## config.mk

```make
export PLATFORM = asap7
export DESIGN_NAME = result_scoreboard
export DESIGN_NICKNAME = d
export VERILOG_FILES = /design/src/rtl/result_scoreboard.sv
export SDC_FILE = /design/constraint.sdc
export NUM_CORES = 1
export LEC_CHECK = 0
export BUFFER_PORTS_ARGS = -buffer_cell BUFx2_ASAP7_75t_R
export CORE_AREA = 1.5 1.5 29.8 30
export CORNER = WC
export DETAILED_ROUTE_END_ITERATION = 7
export DIE_AREA = 0 0 31.3 31.5
export GPL_TIMING_DRIVEN = 0
export PLACE_DENSITY = 0.81
export RECOVER_POWER = 100
export SYNTH_ARGS = -nofsm -noshare
export SYNTH_HDL_FRONTEND = slang
export SYNTH_SLANG_ARGS = --single-unit
```

## constraint.sdc

```tcl
# times in ps, capacitances in fF
create_clock -name clk -period 1290 [get_ports clk]
set_clock_uncertainty 20 [all_clocks]
set_input_delay 193.5 -clock clk [delete_from_list [all_inputs] [get_ports clk]]
set_output_delay 193.5 -clock clk [all_outputs]
set_load 0.5 [all_outputs]
```

## src/rtl/result_scoreboard.sv

```systemverilog
// Result scoreboard: queues expected results, compares them in order
// against actual results, and keeps per-test pass/fail counts.
module result_scoreboard #(
  parameter int WORD  = 64,
  parameter int DEPTH = 8,
  parameter int CW    = 16
) (
  input  logic                     clk,
  input  logic                     rst,
  input  logic                     test_start,
  input  logic                     test_end,
  input  logic                     exp_valid,
  input  logic [WORD-1:0]          exp_data,
  input  logic [7:0]               exp_bits,
  output logic                     exp_ready,
  input  logic                     act_valid,
  input  logic [WORD-1:0]          act_data,
  input  logic [7:0]               act_bits,
  output logic                     act_ready,
  output logic                     res_valid,
  output logic                     res_pass,
  output logic [CW-1:0]            res_step,
  output logic [CW-1:0]            pass_count,
  output logic [CW-1:0]            fail_count,
  output logic [$clog2(DEPTH):0]   unmatched,
  output logic                     done
);

  localparam int AW = $clog2(DEPTH);
  localparam logic [AW:0]   FULL_CNT = (AW+1)'(DEPTH);
  localparam logic [CW-1:0] MAX      = {CW{1'b1}};

  typedef enum logic [1:0] {
    IDLE,
    RUN,
    DONE
  } state_e;

  state_e          state_q;
  logic [WORD-1:0] dmem_q [DEPTH];
  logic [7:0]      bmem_q [DEPTH];
  logic [AW-1:0]   wr_q, rd_q;
  logic [AW:0]     cnt_q, cnt_d;
  logic [AW:0]     unm_q;
  logic [CW-1:0]   step_q, pass_q, fail_q, rstep_q;
  logic            rvalid_q, rpass_q;
  logic            run, push, pop, match;

  assign run       = (state_q == RUN);
  assign exp_ready = run && (cnt_q != FULL_CNT);
  assign act_ready = run && (cnt_q != '0);
  assign push      = exp_valid && exp_ready;
  assign pop       = act_valid && act_ready;
  assign match     = (dmem_q[rd_q] == act_data)
                  && (bmem_q[rd_q] == act_bits);

  always_comb begin
    cnt_d = cnt_q;
    if (push && !pop)
      cnt_d = cnt_q + (AW+1)'(1);
    else if (pop && !push)
      cnt_d = cnt_q - (AW+1)'(1);
  end

  // Storage needs no reset; occupancy and pointers define validity.
  always_ff @(posedge clk) begin
    if (push) begin
      dmem_q[wr_q] <= exp_data;
      bmem_q[wr_q] <= exp_bits;
    end
  end

  always_ff @(posedge clk) begin
    if (rst) begin
      state_q  <= IDLE;
      wr_q     <= '0;
      rd_q     <= '0;
      cnt_q    <= '0;
      unm_q    <= '0;
      step_q   <= CW'(1);
      pass_q   <= '0;
      fail_q   <= '0;
      rstep_q  <= '0;
      rvalid_q <= 1'b0;
      rpass_q  <= 1'b0;
    end else begin
      rvalid_q <= 1'b0;
      unique case (state_q)
        IDLE, DONE: begin
          if (test_start) begin
            state_q <= RUN;
            wr_q    <= '0;
            rd_q    <= '0;
            cnt_q   <= '0;
            unm_q   <= '0;
            step_q  <= CW'(1);
            pass_q  <= '0;
            fail_q  <= '0;
          end
        end
        RUN: begin
          cnt_q <= cnt_d;
          if (push)
            wr_q <= wr_q + AW'(1);
          if (pop) begin
            rd_q     <= rd_q + AW'(1);
            rvalid_q <= 1'b1;
            rpass_q  <= match;
            rstep_q  <= step_q;
            if (step_q != MAX)
              step_q <= step_q + CW'(1);
            if (match && pass_q != MAX)
              pass_q <= pass_q + CW'(1);
            if (!match && fail_q != MAX)
              fail_q <= fail_q + CW'(1);
          end
          if (test_end && !test_start) begin
            state_q <= DONE;
            unm_q   <= cnt_d;
          end
        end
        default: state_q <= IDLE;
      endcase
    end
  end

  assign res_valid  = rvalid_q;
  assign res_pass   = rpass_q;
  assign res_step   = rstep_q;
  assign pass_count = pass_q;
  assign fail_count = fail_q;
  assign unmatched  = unm_q;
  assign done       = (state_q == DONE);

endmodule

```

==> flow_metrics.py, run 1 <==
metrics = {
    "outcome": {
        "status": "finished, final reports clean",
    },
    "setup_path": {
        "path_common_cell": "BUFx2",
        "critPathRequiredTime_ps": 1380,
        "critPathMaxStageDelay_ps": 119,
        "critPathSlowestCell": "DFFHQNx1",
        "critical_path.startpoint_type": "flop",
        "crit_path_end_kind": "flop",
        "arrival_ps": 1156,
        "path_class": "flop to flop",
        "crit_chain": "BUFx2 > BUFx2 > BUFx2 > NAND2x1 > AO33x2 > AOI211x1 > XNOR2x2 > OR3x1 > OR2x2 > OR5x1 > BUFx2 > BUFx2 > OR4x1 > OAI21x1",
        "cp_max_fo": 10,
    },
    "final_layout": {
        "layout_commonest_cell": "DFFHQNx1",
        "nNetsFinal": 4200,
        "final_cell_mix": "DFFHQNx1 (661), AO21x1 (651), NOR2x1 (615), BUFx2 (476), NAND2x1 (306)",
        "area_growth_pct": 8.040,
        "design_area_um2": 515.5,
        "post-route-util": 0.6438,
        "antennaDiodeCount": 0,
        "drive_above_1_share": 0.2621,
    },
    "place": {
        "numPortBuffers": 205,
        "placed_area_um2": 499.7,
        "dp_hpwl_um": 11250,
        "gp_congestion": 0.7213,
    },
    "synth": {
        "yosys_warnings": 1,
        "yosysUniqueCellTypes": 36,
        "syn_inst": 3804,
        "synth_seq_cells": 661,
        "syn_area_um2": 477.1,
        "synth_nets": 3954,
        "ys_seq_area_frac": 0.4040,
        "synth_area_per_cell_um2": 0.1254,
    },
    "global_route": {
        "grt_remaining_overflow": 0,
        "grt_pass1_vias": 31630,
        "grtUsageTotal": 0.1838,
        "grt_max_degree": 24,
        "grt_pass1_wl_um": 21230,
    },
    "die": {
        "die-area_um2": 986.0,
        "start_util": 0.5959,
        "boundaryPins": 207,
        "die_w_um": 31.30,
        "core_um2": 800.7,
        "die_h_um": 31.50,
        "num_rows": 105,
    },
    "sta": {
        "fin_crit_ps": 1066,
        "max_freq_ghz": 0.9384,
        "finalSetupTns_ps": 0,
        "relSlewSlack": 0.5165,
        "slew_viol_final": 0,
        "worst_slew_pin_slew_ps": 154.7,
        "period_share": 0.8261,
        "rsz0062_at_grt": "no",
        "final-hold-violation-count": 0,
        "setup_viol_count_final": 0,
    },
    "cts": {
        "cts_max_level": 2,
        "holdBufCountCts": 0,
        "cts_tree": "built",
        "cts_max_path_buffers": 3,
        "cts_buffers": 39,
        "post-cts-setup-buffer-count": 0,
        "cts_sinks": 661,
        "cts-resized-gates": 0,
        "clk_pin_slew_ps": 24,
        "cts_root_buf": "BUFx8",
        "clk_latency_ps": 145,
    },
    "pwr": {
        "power_mw": 1.136,
        "seq_power_share": 0.503,
        "power.density_mw_per_mm2": 2204,
        "p_sw_frac": 0.2594,
        "clkPwrFrac": 0.318,
        "p_comb_frac": 0.179,
        "leakagePower_nw": 6504,
        "peakVddDrop_mv": 1.083,
        "p_sw_mw": 0.2946,
        "p_int_mw": 0.8348,
    },
    "worst_hold_path": {
        "hp-class": "flop to flop",
        "min_from": "step_q[15]",
    },
    "detailed_routing": {
        "ant_nets": 0,
        "dr.pass1.iters": 5,
        "wl_per_cell_um": 3.638,
        "vias": 38390,
        "drc": 0,
        "drt_iter0_drc": 1131,
        "routed_wl_um": 15790,
        "viasPerCell": 8.843,
    },
    "flow_run": {
        "maxCapViolCount": 0,
    },
}
per-layer routing:
| layer | up-vias | wire length, um | track usage |
|---|---|---|---|
| M1 | 13360 | - | - |
| M7 | - | 25 | 0.001571 |
| M6 | 9 | 84 | 0.001899 |
| M3 | 4207 | 7091 | 0.3552 |
| M2 | 20100 | 4501 | 0.3886 |
| M5 | 69 | 892 | 0.06250 |
| M4 | 644 | 3196 | 0.09556 |
stage by stage:
stage / hold slack [ps] / setup slack (ps) / cells
2_1_floorplan: 63.43 / 479.7 / 3804
3_3_place_gp: 66.76 / 302.4 / 4272
3_5_place_dp: 67.79 / 302.4 / 4272
4_1_cts: 67.61 / 292.1 / 4341
5_1_grt: 70.31 / 206.6 / 4341
6_report: 67.58 / 224.3 / 4341
cell usage after synthesis, drive strengths merged:
| cell | instances | area [um2] |
|---|---|---|
| AND2 | 107 | 9.360 |
| AND3 | 60 | 5.249 |
| AND4 | 33 | 3.368 |
| AND5 | 22 | 2.566 |
| AO21 | 651 | 56.95 |
| AO211 | 39 | 9.098 |
| AO22 | 3 | 0.3937 |
| AO221 | 3 | 0.4374 |
| AO32 | 13 | 1.516 |
| AO33 | 22 | 3.208 |
| AOI21 | 58 | 6.765 |
| AOI211 | 16 | 2.799 |
| AOI22 | 5 | 0.7290 |
| BUF | 284 | 21.32 |
| DFFHQN | 661 | 192.7 |
| INV | 307 | 13.46 |
| NAND2 | 306 | 26.77 |
| NAND3 | 18 | 2.887 |
| NOR2 | 615 | 53.80 |
| NOR3 | 18 | 2.887 |
| OA21 | 54 | 5.511 |
| OA211 | 235 | 27.41 |
| OA31 | 1 | 0.2187 |
| OA33 | 3 | 0.4374 |
| OAI21 | 37 | 4.316 |
| OAI22 | 2 | 0.2916 |
| OR2 | 27 | 2.362 |
| OR3 | 136 | 11.90 |
| OR4 | 34 | 3.470 |
| OR5 | 13 | 1.516 |
| XNOR2 | 13 | 2.085 |
| XOR2 | 8 | 1.283 |
worst max-delay path, delay by kind of cell (launching register included):
| kind | cells | cell delay, ps |
|---|---|---|
| XOR/XNOR | 1 | 72 |
| AO/OA/AOI/OAI | 3 | 141 |
| buffers and inverters | 5 | 363 |
| flip-flops | 1 | 119 |
| AND/OR/NAND/NOR | 5 | 301 |
area by class of cell:
type / count / area [um2]
Tap cell: 263 / 7.669
Timing Repair Buffer: 205 / 14.94
Fill cell: 4287 / 285.2
Clock buffer: 59 / 14.49
Clock inverter: 10 / 1.443
Inverter: 307 / 13.46
Buffer: 284 / 21.13
Sequential cell: 661 / 192.7
Multi-Input combinational cell: 2552 / 249.6
cells by family after synthesis:
| logic type | Yosys count | share of synthesized area |
|---|---|---|
| xor+xnor | 21 | 0.007059 |
| buf+inv | 591 | 0.07288 |
| compound gates | 1142 | 0.2517 |
| simple gates | 1389 | 0.2644 |
| flops | 661 | 0.4040 |
state kept, by name (all words and copies together) (netlist names), 2 cells and up, named ones only:
| name | count |
|---|---|
| dmem_q | 512 |
| fail_count | 16 |
| bmem_q | 64 |
| unmatched | 4 |
| state_q | 2 |
| wr_q | 3 |
| step_q | 16 |
| cnt_q | 4 |
| pass_count | 16 |
| res_step | 16 |
| rd_q | 3 |
power by group through the flow:
| stage | Clock, mW | Combinational [mW] | Sequential, mW |
|---|---|---|---|
| floorplan | 0 | 0.163 | 0.584 |
| global placement | 0 | 0.196 | 0.587 |
| detailed placement | 0 | 0.198 | 0.587 |
| CTS | 0.355 | 0.199 | 0.572 |
| global route | 0.369 | 0.208 | 0.573 |
| finish | 0.361 | 0.203 | 0.572 |
path summary, 6_finish.rpt:
check,endpoint,slack [ps],cells past startpoint
worst min register to register,step_q[15],68,1
worst min-delay path,step_q[15],68,1
worst max register to register,pass_count[7],224,14
worst max-delay path,pass_count[7],224,14
No activity file was read; power rests on OpenSTA's default activity.
==> inputs of run 2 (changes only) <==
- ABC_AREA: not set -> 1
- CORE_AREA: 1.5 1.5 29.8 30 -> 1.5 1.5 32.9 33.1
- DIE_AREA: 0 0 31.3 31.5 -> 0 0 34.4 34.6
- clock period: 1290 -> 1090 ps (I/O delays scaled with it)
==> run 2 against run 1 <==
  * Sequential share of layout area is 6.6 points lower
  * Via count increased by 23%
  * Combinational power up 91%
  * Die area is 21% higher
  * Sequential cell count unchanged
  * Clock power is 27% higher
  * Non-clock buffer count grew 32
  * Critical path type unchanged
  * Critical endpoint is now fail_count[7]
  * Largest cell class unchanged
  * Highest routed layer unchanged
==> flow_metrics.py, run 2 <==
metrics = {
    "outcome": {
        "status": "finished, final reports clean",
    },
    "cts": {
        "cts_tree": "built",
        "cts_sinks": 661,
        "cts_max_path_buffers": 3,
        "cts_max_level": 2,
        "post-cts-setup-buffer-count": 0,
        "cts_buffers": 39,
        "cts-resized-gates": 0,
        "cts_root_buf": "BUFx8",
        "holdBufCountCts": 0,
        "clk_pin_slew_ps": 24,
        "clk_latency_ps": 149,
    },
    "synth": {
        "synth_area_per_cell_um2": 0.1178,
        "synth_nets": 5121,
        "async_flop_share": 0,
        "synth.top_cell.area_share": 0.3291,
        "yosys_warnings": 1,
        "synth_ff_type": "DFFHQNx1",
        "yosysUniqueCellTypes": 35,
        "syn_area_um2": 585.8,
        "yosysMostFrequentCell": "NOR2x1",
        "syn_inst": 4971,
        "ys_seq_area_frac": 0.3291,
        "synth_seq_cells": 661,
        "synth_area_leaders": "DFFHQNx1 (33%), NOR2x1 (14%), OAI21x1 (10%)",
        "synth.top_cells.by_count": "NOR2x1 (933), DFFHQNx1 (661), NAND2x1 (644)",
        "synth_largest_area_cell": "DFFHQNx1",
    },
    "detailed_routing": {
        "vias": 47370,
        "ant_nets": 0,
        "drt_iter0_drc": 1010,
        "drc": 0,
        "routed_wl_um": 20640,
        "wl_per_cell_um": 3.730,
        "dr.pass1.iters": 7,
        "viasPerCell": 8.558,
    },
    "sta": {
        "slew_viol_final": 0,
        "worst_slew_pin_slew_ps": 175.2,
        "final-hold-violation-count": 0,
        "max_freq_ghz": 0.9991,
        "setup_viol_count_final": 0,
        "relSlewSlack": 0.4524,
        "period_share": 0.9182,
        "fin_crit_ps": 1001,
        "rsz0062_at_grt": "no",
        "finalSetupTns_ps": 0,
        "finalWorstSetupSlack_ps": 89.15,
    },
    "setup_path": {
        "cp_max_fo": 10,
        "arrival_ps": 1099,
        "r2r_slack_ps": 89,
        "critPathRequiredTime_ps": 1188,
        "reg2regPathDepth": 16,
        "cp-endpoint": "fail_count[7]",
        "rr_endpoint": "fail_count[7]",
        "critical_path.startpoint_type": "flop",
        "crit_path_end_kind": "flop",
        "path_class": "flop to flop",
    },
    "pwr": {
        "p_int_mw": 1.040,
        "seq_power_share": 0.445,
        "power.density_mw_per_mm2": 2434,
        "leakagePower_nw": 8009,
        "p_sw_frac": 0.3119,
        "clkPwrFrac": 0.300,
        "p_comb_frac": 0.255,
        "p_sw_mw": 0.4750,
        "peakVddDrop_mv": 1.400,
    },
    "place": {
        "numPortBuffers": 205,
        "gp_congestion": 0.7219,
        "dp_slack_ps": 228.2,
        "dp_hpwl_um": 14530,
    },
    "die": {
        "die_w_um": 34.40,
        "core_um2": 982.6,
        "start_util": 0.5961,
        "boundaryPins": 207,
        "die_h_um": 34.60,
        "num_rows": 116,
        "die-area_mm2": 0.001190,
    },
    "final_layout": {
        "nNetsFinal": 5367,
        "antennaDiodeCount": 0,
        "drive_above_1_share": 0.1720,
        "layout_commonest_cell": "NOR2x1",
        "area_growth_pct": 6.828,
        "regMostFlops": "dmem_q",
        "largest_register_ffs": 512,
        "final_cell_mix": "NOR2x1 (933), DFFHQNx1 (661), NAND2x1 (644), INVx1 (567), OAI21x1 (508)",
        "reg_top3": "dmem_q (512), bmem_q (64)",
        "fillCellCount": 5383,
    },
    "global_route": {
        "grt_pass1_wl_um": 27590,
        "grtUsageTotal": 0.2002,
        "grt_pass1_vias": 39730,
        "grt_remaining_overflow": 0,
        "grt_max_degree": 25,
    },
    "flow_run": {
        "maxCapViolCount": 0,
    },
    "worst_hold_path": {
        "hp-class": "input pin to flop",
    },
}
run 2: changes by cell type in the layout (fill, tap and decap cells not counted), moves of 102 or more:
cell	previous run	this run
OR3x1	136	20
AO21x1	651	486
NAND2x1	306	644
OA21x2	54	182
OAI21x1	37	508
INVx1	305	567
BUFx2	476	374
AOI21x1	58	355
NOR2x1	615	933
OA211x2	235	3
run 2: logic make-up after synthesis:
family                    count (synthesis)  synth area share
xor gates and xnor gates                 17          0.004655
AOI/OAI and AO/OA                      1548            0.2803
buffers and inverters                   887           0.09394
DFF                                     661            0.3291
and+or+nand+nor                        1858            0.2921
run 2: final cells by class:
cell class | instances | area [um2] | share of cell area
Buffer | 316 | 29.58 | 0.04728
Clock buffer | 59 | 16.01 | 0.02558
Clock inverter | 9 | 1.006 | 0.001608
Inverter | 571 | 25.12 | 0.04015
Multi-Input combinational cell | 3423 | 337.8 | 0.5399
Sequential cell | 661 | 192.7 | 0.3080
Tap cell | 291 | 8.486 | 0.01356
Timing Repair Buffer | 205 | 14.94 | 0.02388
run 2: worst min-delay path by stage:
stage,start,endpoint,slack (ps),cells past startpoint
after floorplan,res_step[1],res_step[1],56,1
after global placement,step_q[11],step_q[11],57,1
after detailed placement,step_q[4],step_q[4],58,1
after CTS,act_valid,res_valid,21,2
after global routing,act_valid,res_valid,19,2
final,act_valid,res_valid,24,2
run 2: critical path, cell delays in order, from the launching register on:
cell and delay [ps]:
DFFHQNx1 107, INVx3 51, BUFx4f 63, BUFx2 95, BUFx2 123, OAI21x1 56
AOI21x1 27, NOR2x1 37, NAND2x1 43, NOR2x1 36, NAND2x1 25, NOR2x1 22
NAND3x1 54, OAI21x1 53, BUFx2 74, AO21x1 49, AOI21x1 20
run 2: power by group through the flow:
stage	clock, mW	combinational, mW	sequential (mW)
3_5_place_dp	0	0.377	0.696
4_1_cts	0.449	0.379	0.678
2_1_floorplan	0	0.309	0.692
5_1_grt	0.467	0.397	0.680
6_report	0.457	0.388	0.678
3_3_place_gp	0	0.373	0.696
run 2: through the flow:
step	hold WS, ps	power, mW	std cells	util	cell area, um2
after global placement	57.16	1.069	5467	0.6199	609.2
final	24.38	1.523	5535	0.6368	625.7
after global routing	19.39	1.544	5535	0.6368	625.7
after CTS	21.28	1.506	5535	0.6373	626.2
after floorplan	55.57	1.001	4971	-	585.8
after detailed placement	58.10	1.073	5467	0.6199	609.2
run 2: routing by layer:
| metal | up-vias | part of all wire | wire [um] | track usage |
|---|---|---|---|---|
| M7 | - | 0.0050 | 104 | 0.007657 |
| M6 | 28 | 0.0034 | 71 | 0.001688 |
| M5 | 62 | 0.067 | 1378 | 0.08051 |
| M4 | 794 | 0.19 | 3991 | 0.1119 |
| M3 | 4933 | 0.45 | 9240 | 0.3865 |
| M2 | 25270 | 0.28 | 5857 | 0.4023 |
| M1 | 16290 | - | - | - |
==> inputs of run 3 (changes only) <==
- CTS_CLUSTER_DIAMETER: not set -> 20
- clock period: 1090 -> 1210 ps (I/O delays scaled with it)
==> run 3 against run 2 <==
  * Fmax shrank 5.0%
  * Clock power shrank 9.8%
  * Count of clock-buffer cells in the layout did not move
  * Final cell count did not move
  * Sequential share of layout area barely moved
  * Via count is essentially flat
  * Worst hold slack improved by 18 ps
  * Total power down 9.9%
  * Combinational power down 9.8%
==> flow_metrics.py, run 3 (synthesis results as in run 2) <==
metrics = {
    "final_layout": {
        "fin_cells": 5535,
        "antennaDiodeCount": 0,
        "nNetsFinal": 5367,
        "drive_above_1_share": 0.1718,
        "fillCellCount": 5383,
        "largest_register_ffs": 512,
        "post-route-util": 0.6368,
        "design_area_um2": 625.7,
        "reg_top3": "dmem_q (512), bmem_q (64)",
        "regMostFlops": "dmem_q",
        "layout_commonest_cell": "NOR2x1",
        "area_growth_pct": 6.823,
        "final_cell_mix": "NOR2x1 (933), DFFHQNx1 (661), NAND2x1 (644), INVx1 (568), OAI21x1 (508)",
    },
    "place": {
        "gp_congestion": 0.7219,
        "dp_hpwl_um": 14530,
        "dp.cells": 5467,
        "numPortBuffers": 205,
        "placed_area_um2": 609.2,
    },
    "detailed_routing": {
        "dr_wl_m3_um": 9240,
        "routed_wl_um": 20640,
        "viasPerCell": 8.554,
        "drc": 0,
        "dr.pass1.iters": 7,
        "wl_m2_um": 5854,
        "routed-wl-m4_um": 3992,
        "wl_per_cell_um": 3.730,
        "ant_nets": 0,
        "vias": 47350,
        "drt_iter0_drc": 1010,
    },
    "sta": {
        "final-hold-violation-count": 0,
        "relSlewSlack": 0.4522,
        "setup_viol_count_final": 0,
        "rsz0062_at_grt": "no",
        "slew_viol_final": 0,
        "period_share": 0.8707,
        "max_freq_ghz": 0.9492,
        "finalSetupTns_ps": 0,
        "fin_crit_ps": 1054,
        "worst_slew_pin_slew_ps": 175.3,
    },
    "setup_path": {
        "critical_path.startpoint_type": "flop",
        "crit_path_end_kind": "flop",
        "cp_max_fo": 10,
        "arrival_ps": 1151,
        "r2r_slack_ps": 156,
        "path_class": "flop to flop",
        "critPathRequiredTime_ps": 1308,
    },
    "pwr": {
        "leakagePower_nw": 8007,
        "power.density_mw_per_mm2": 2194,
        "peakVddDrop_mv": 1.262,
        "power_mw": 1.373,
    },
    "die": {
        "die-area_mm2": 0.001190,
        "boundaryPins": 207,
        "core_um2": 982.6,
        "die_w_um": 34.40,
        "start_util": 0.5961,
        "die_h_um": 34.60,
        "num_rows": 116,
    },
    "cts": {
        "cts_tree": "built",
        "cts_sinks": 661,
        "cts_max_path_buffers": 3,
        "cts_root_buf": "BUFx8",
        "cts_max_level": 2,
        "holdBufCountCts": 0,
        "cts-resized-gates": 0,
        "clk_pin_slew_ps": 24,
        "cts_buffers": 39,
        "post-cts-setup-buffer-count": 0,
        "clk_latency_ps": 149,
    },
    "worst_hold_path": {
        "min_from": "act_valid",
        "hp-class": "input pin to flop",
    },
    "outcome": {
        "status": "finished, final reports clean",
    },
    "global_route": {
        "grt_max_degree": 25,
        "grtUsageTotal": 0.2002,
        "grt_pass1_wl_um": 27590,
        "grt_pass1_vias": 39730,
        "grt_remaining_overflow": 0,
    },
    "flow_run": {
        "maxCapViolCount": 0,
    },
}
==> run 3: metrics by stage <==
| stage | setup WS, ps | hold slack, ps |
|---|---|---|
| 6_report | 156.5 | 42.38 |
| 3_5_place_dp | 348.2 | 58.10 |
| 2_1_floorplan | 534.8 | 55.57 |
| 5_1_grt | 168.9 | 37.39 |
| 3_3_place_gp | 352.0 | 57.16 |
| 4_1_cts | 336.8 | 39.28 |
==> run 3: worst paths after layout <==
path,depth (start not counted),to
worst max register to register,16,fail_count[7]
worst min register to register,1,step_q[4]
worst max-delay path,16,fail_count[7]
worst min-delay path,2,res_valid
==> run 3: final cells by class <==
cell class,instances,area (um2),share of cell area
multi-input cells,3423,337.8,0.5399
flip-flops and latches,661,192.7,0.3080
plain buffers,316,29.58,0.04728
inverters,571,25.09,0.04010
clock buffers,59,16.01,0.02558
repair buffers,205,14.94,0.02388
well taps,291,8.486,0.01356
clock inverters,9,1.006,0.001608
==> run 3: worst max-delay path: stages (launching register included) <==
cell,delay [ps]
DFFHQNx1,100
INVx1,94
BUFx4f,80
BUFx2,95
BUFx2,123
OAI21x1,56
AOI21x1,27
NOR2x1,37
NAND2x1,43
NOR2x1,36
NAND2x1,25
NOR2x1,22
NAND3x1,54
OAI21x1,53
BUFx2,74
AO21x1,49
AOI21x1,20
==> run 3: power by group <==
group	internal (mW)	leakage (nW)	switching, mW
clock	0.220	357	0.191
combinational	0.140	5600	0.204
sequential	0.576	2050	0.0331
total	0.937	8010	0.428
==> run 3: metal layers <==
layer  part of all wire  GRT usage  vias to the layer above
M4                 0.19     0.1119                      789
M1                    -          -                    16290
M7               0.0050   0.007657                        -
M3                 0.45     0.3865                     4918
M6               0.0034   0.001688                       28
M5                0.067    0.08051                       62
M2                 0.28     0.4023                    25270
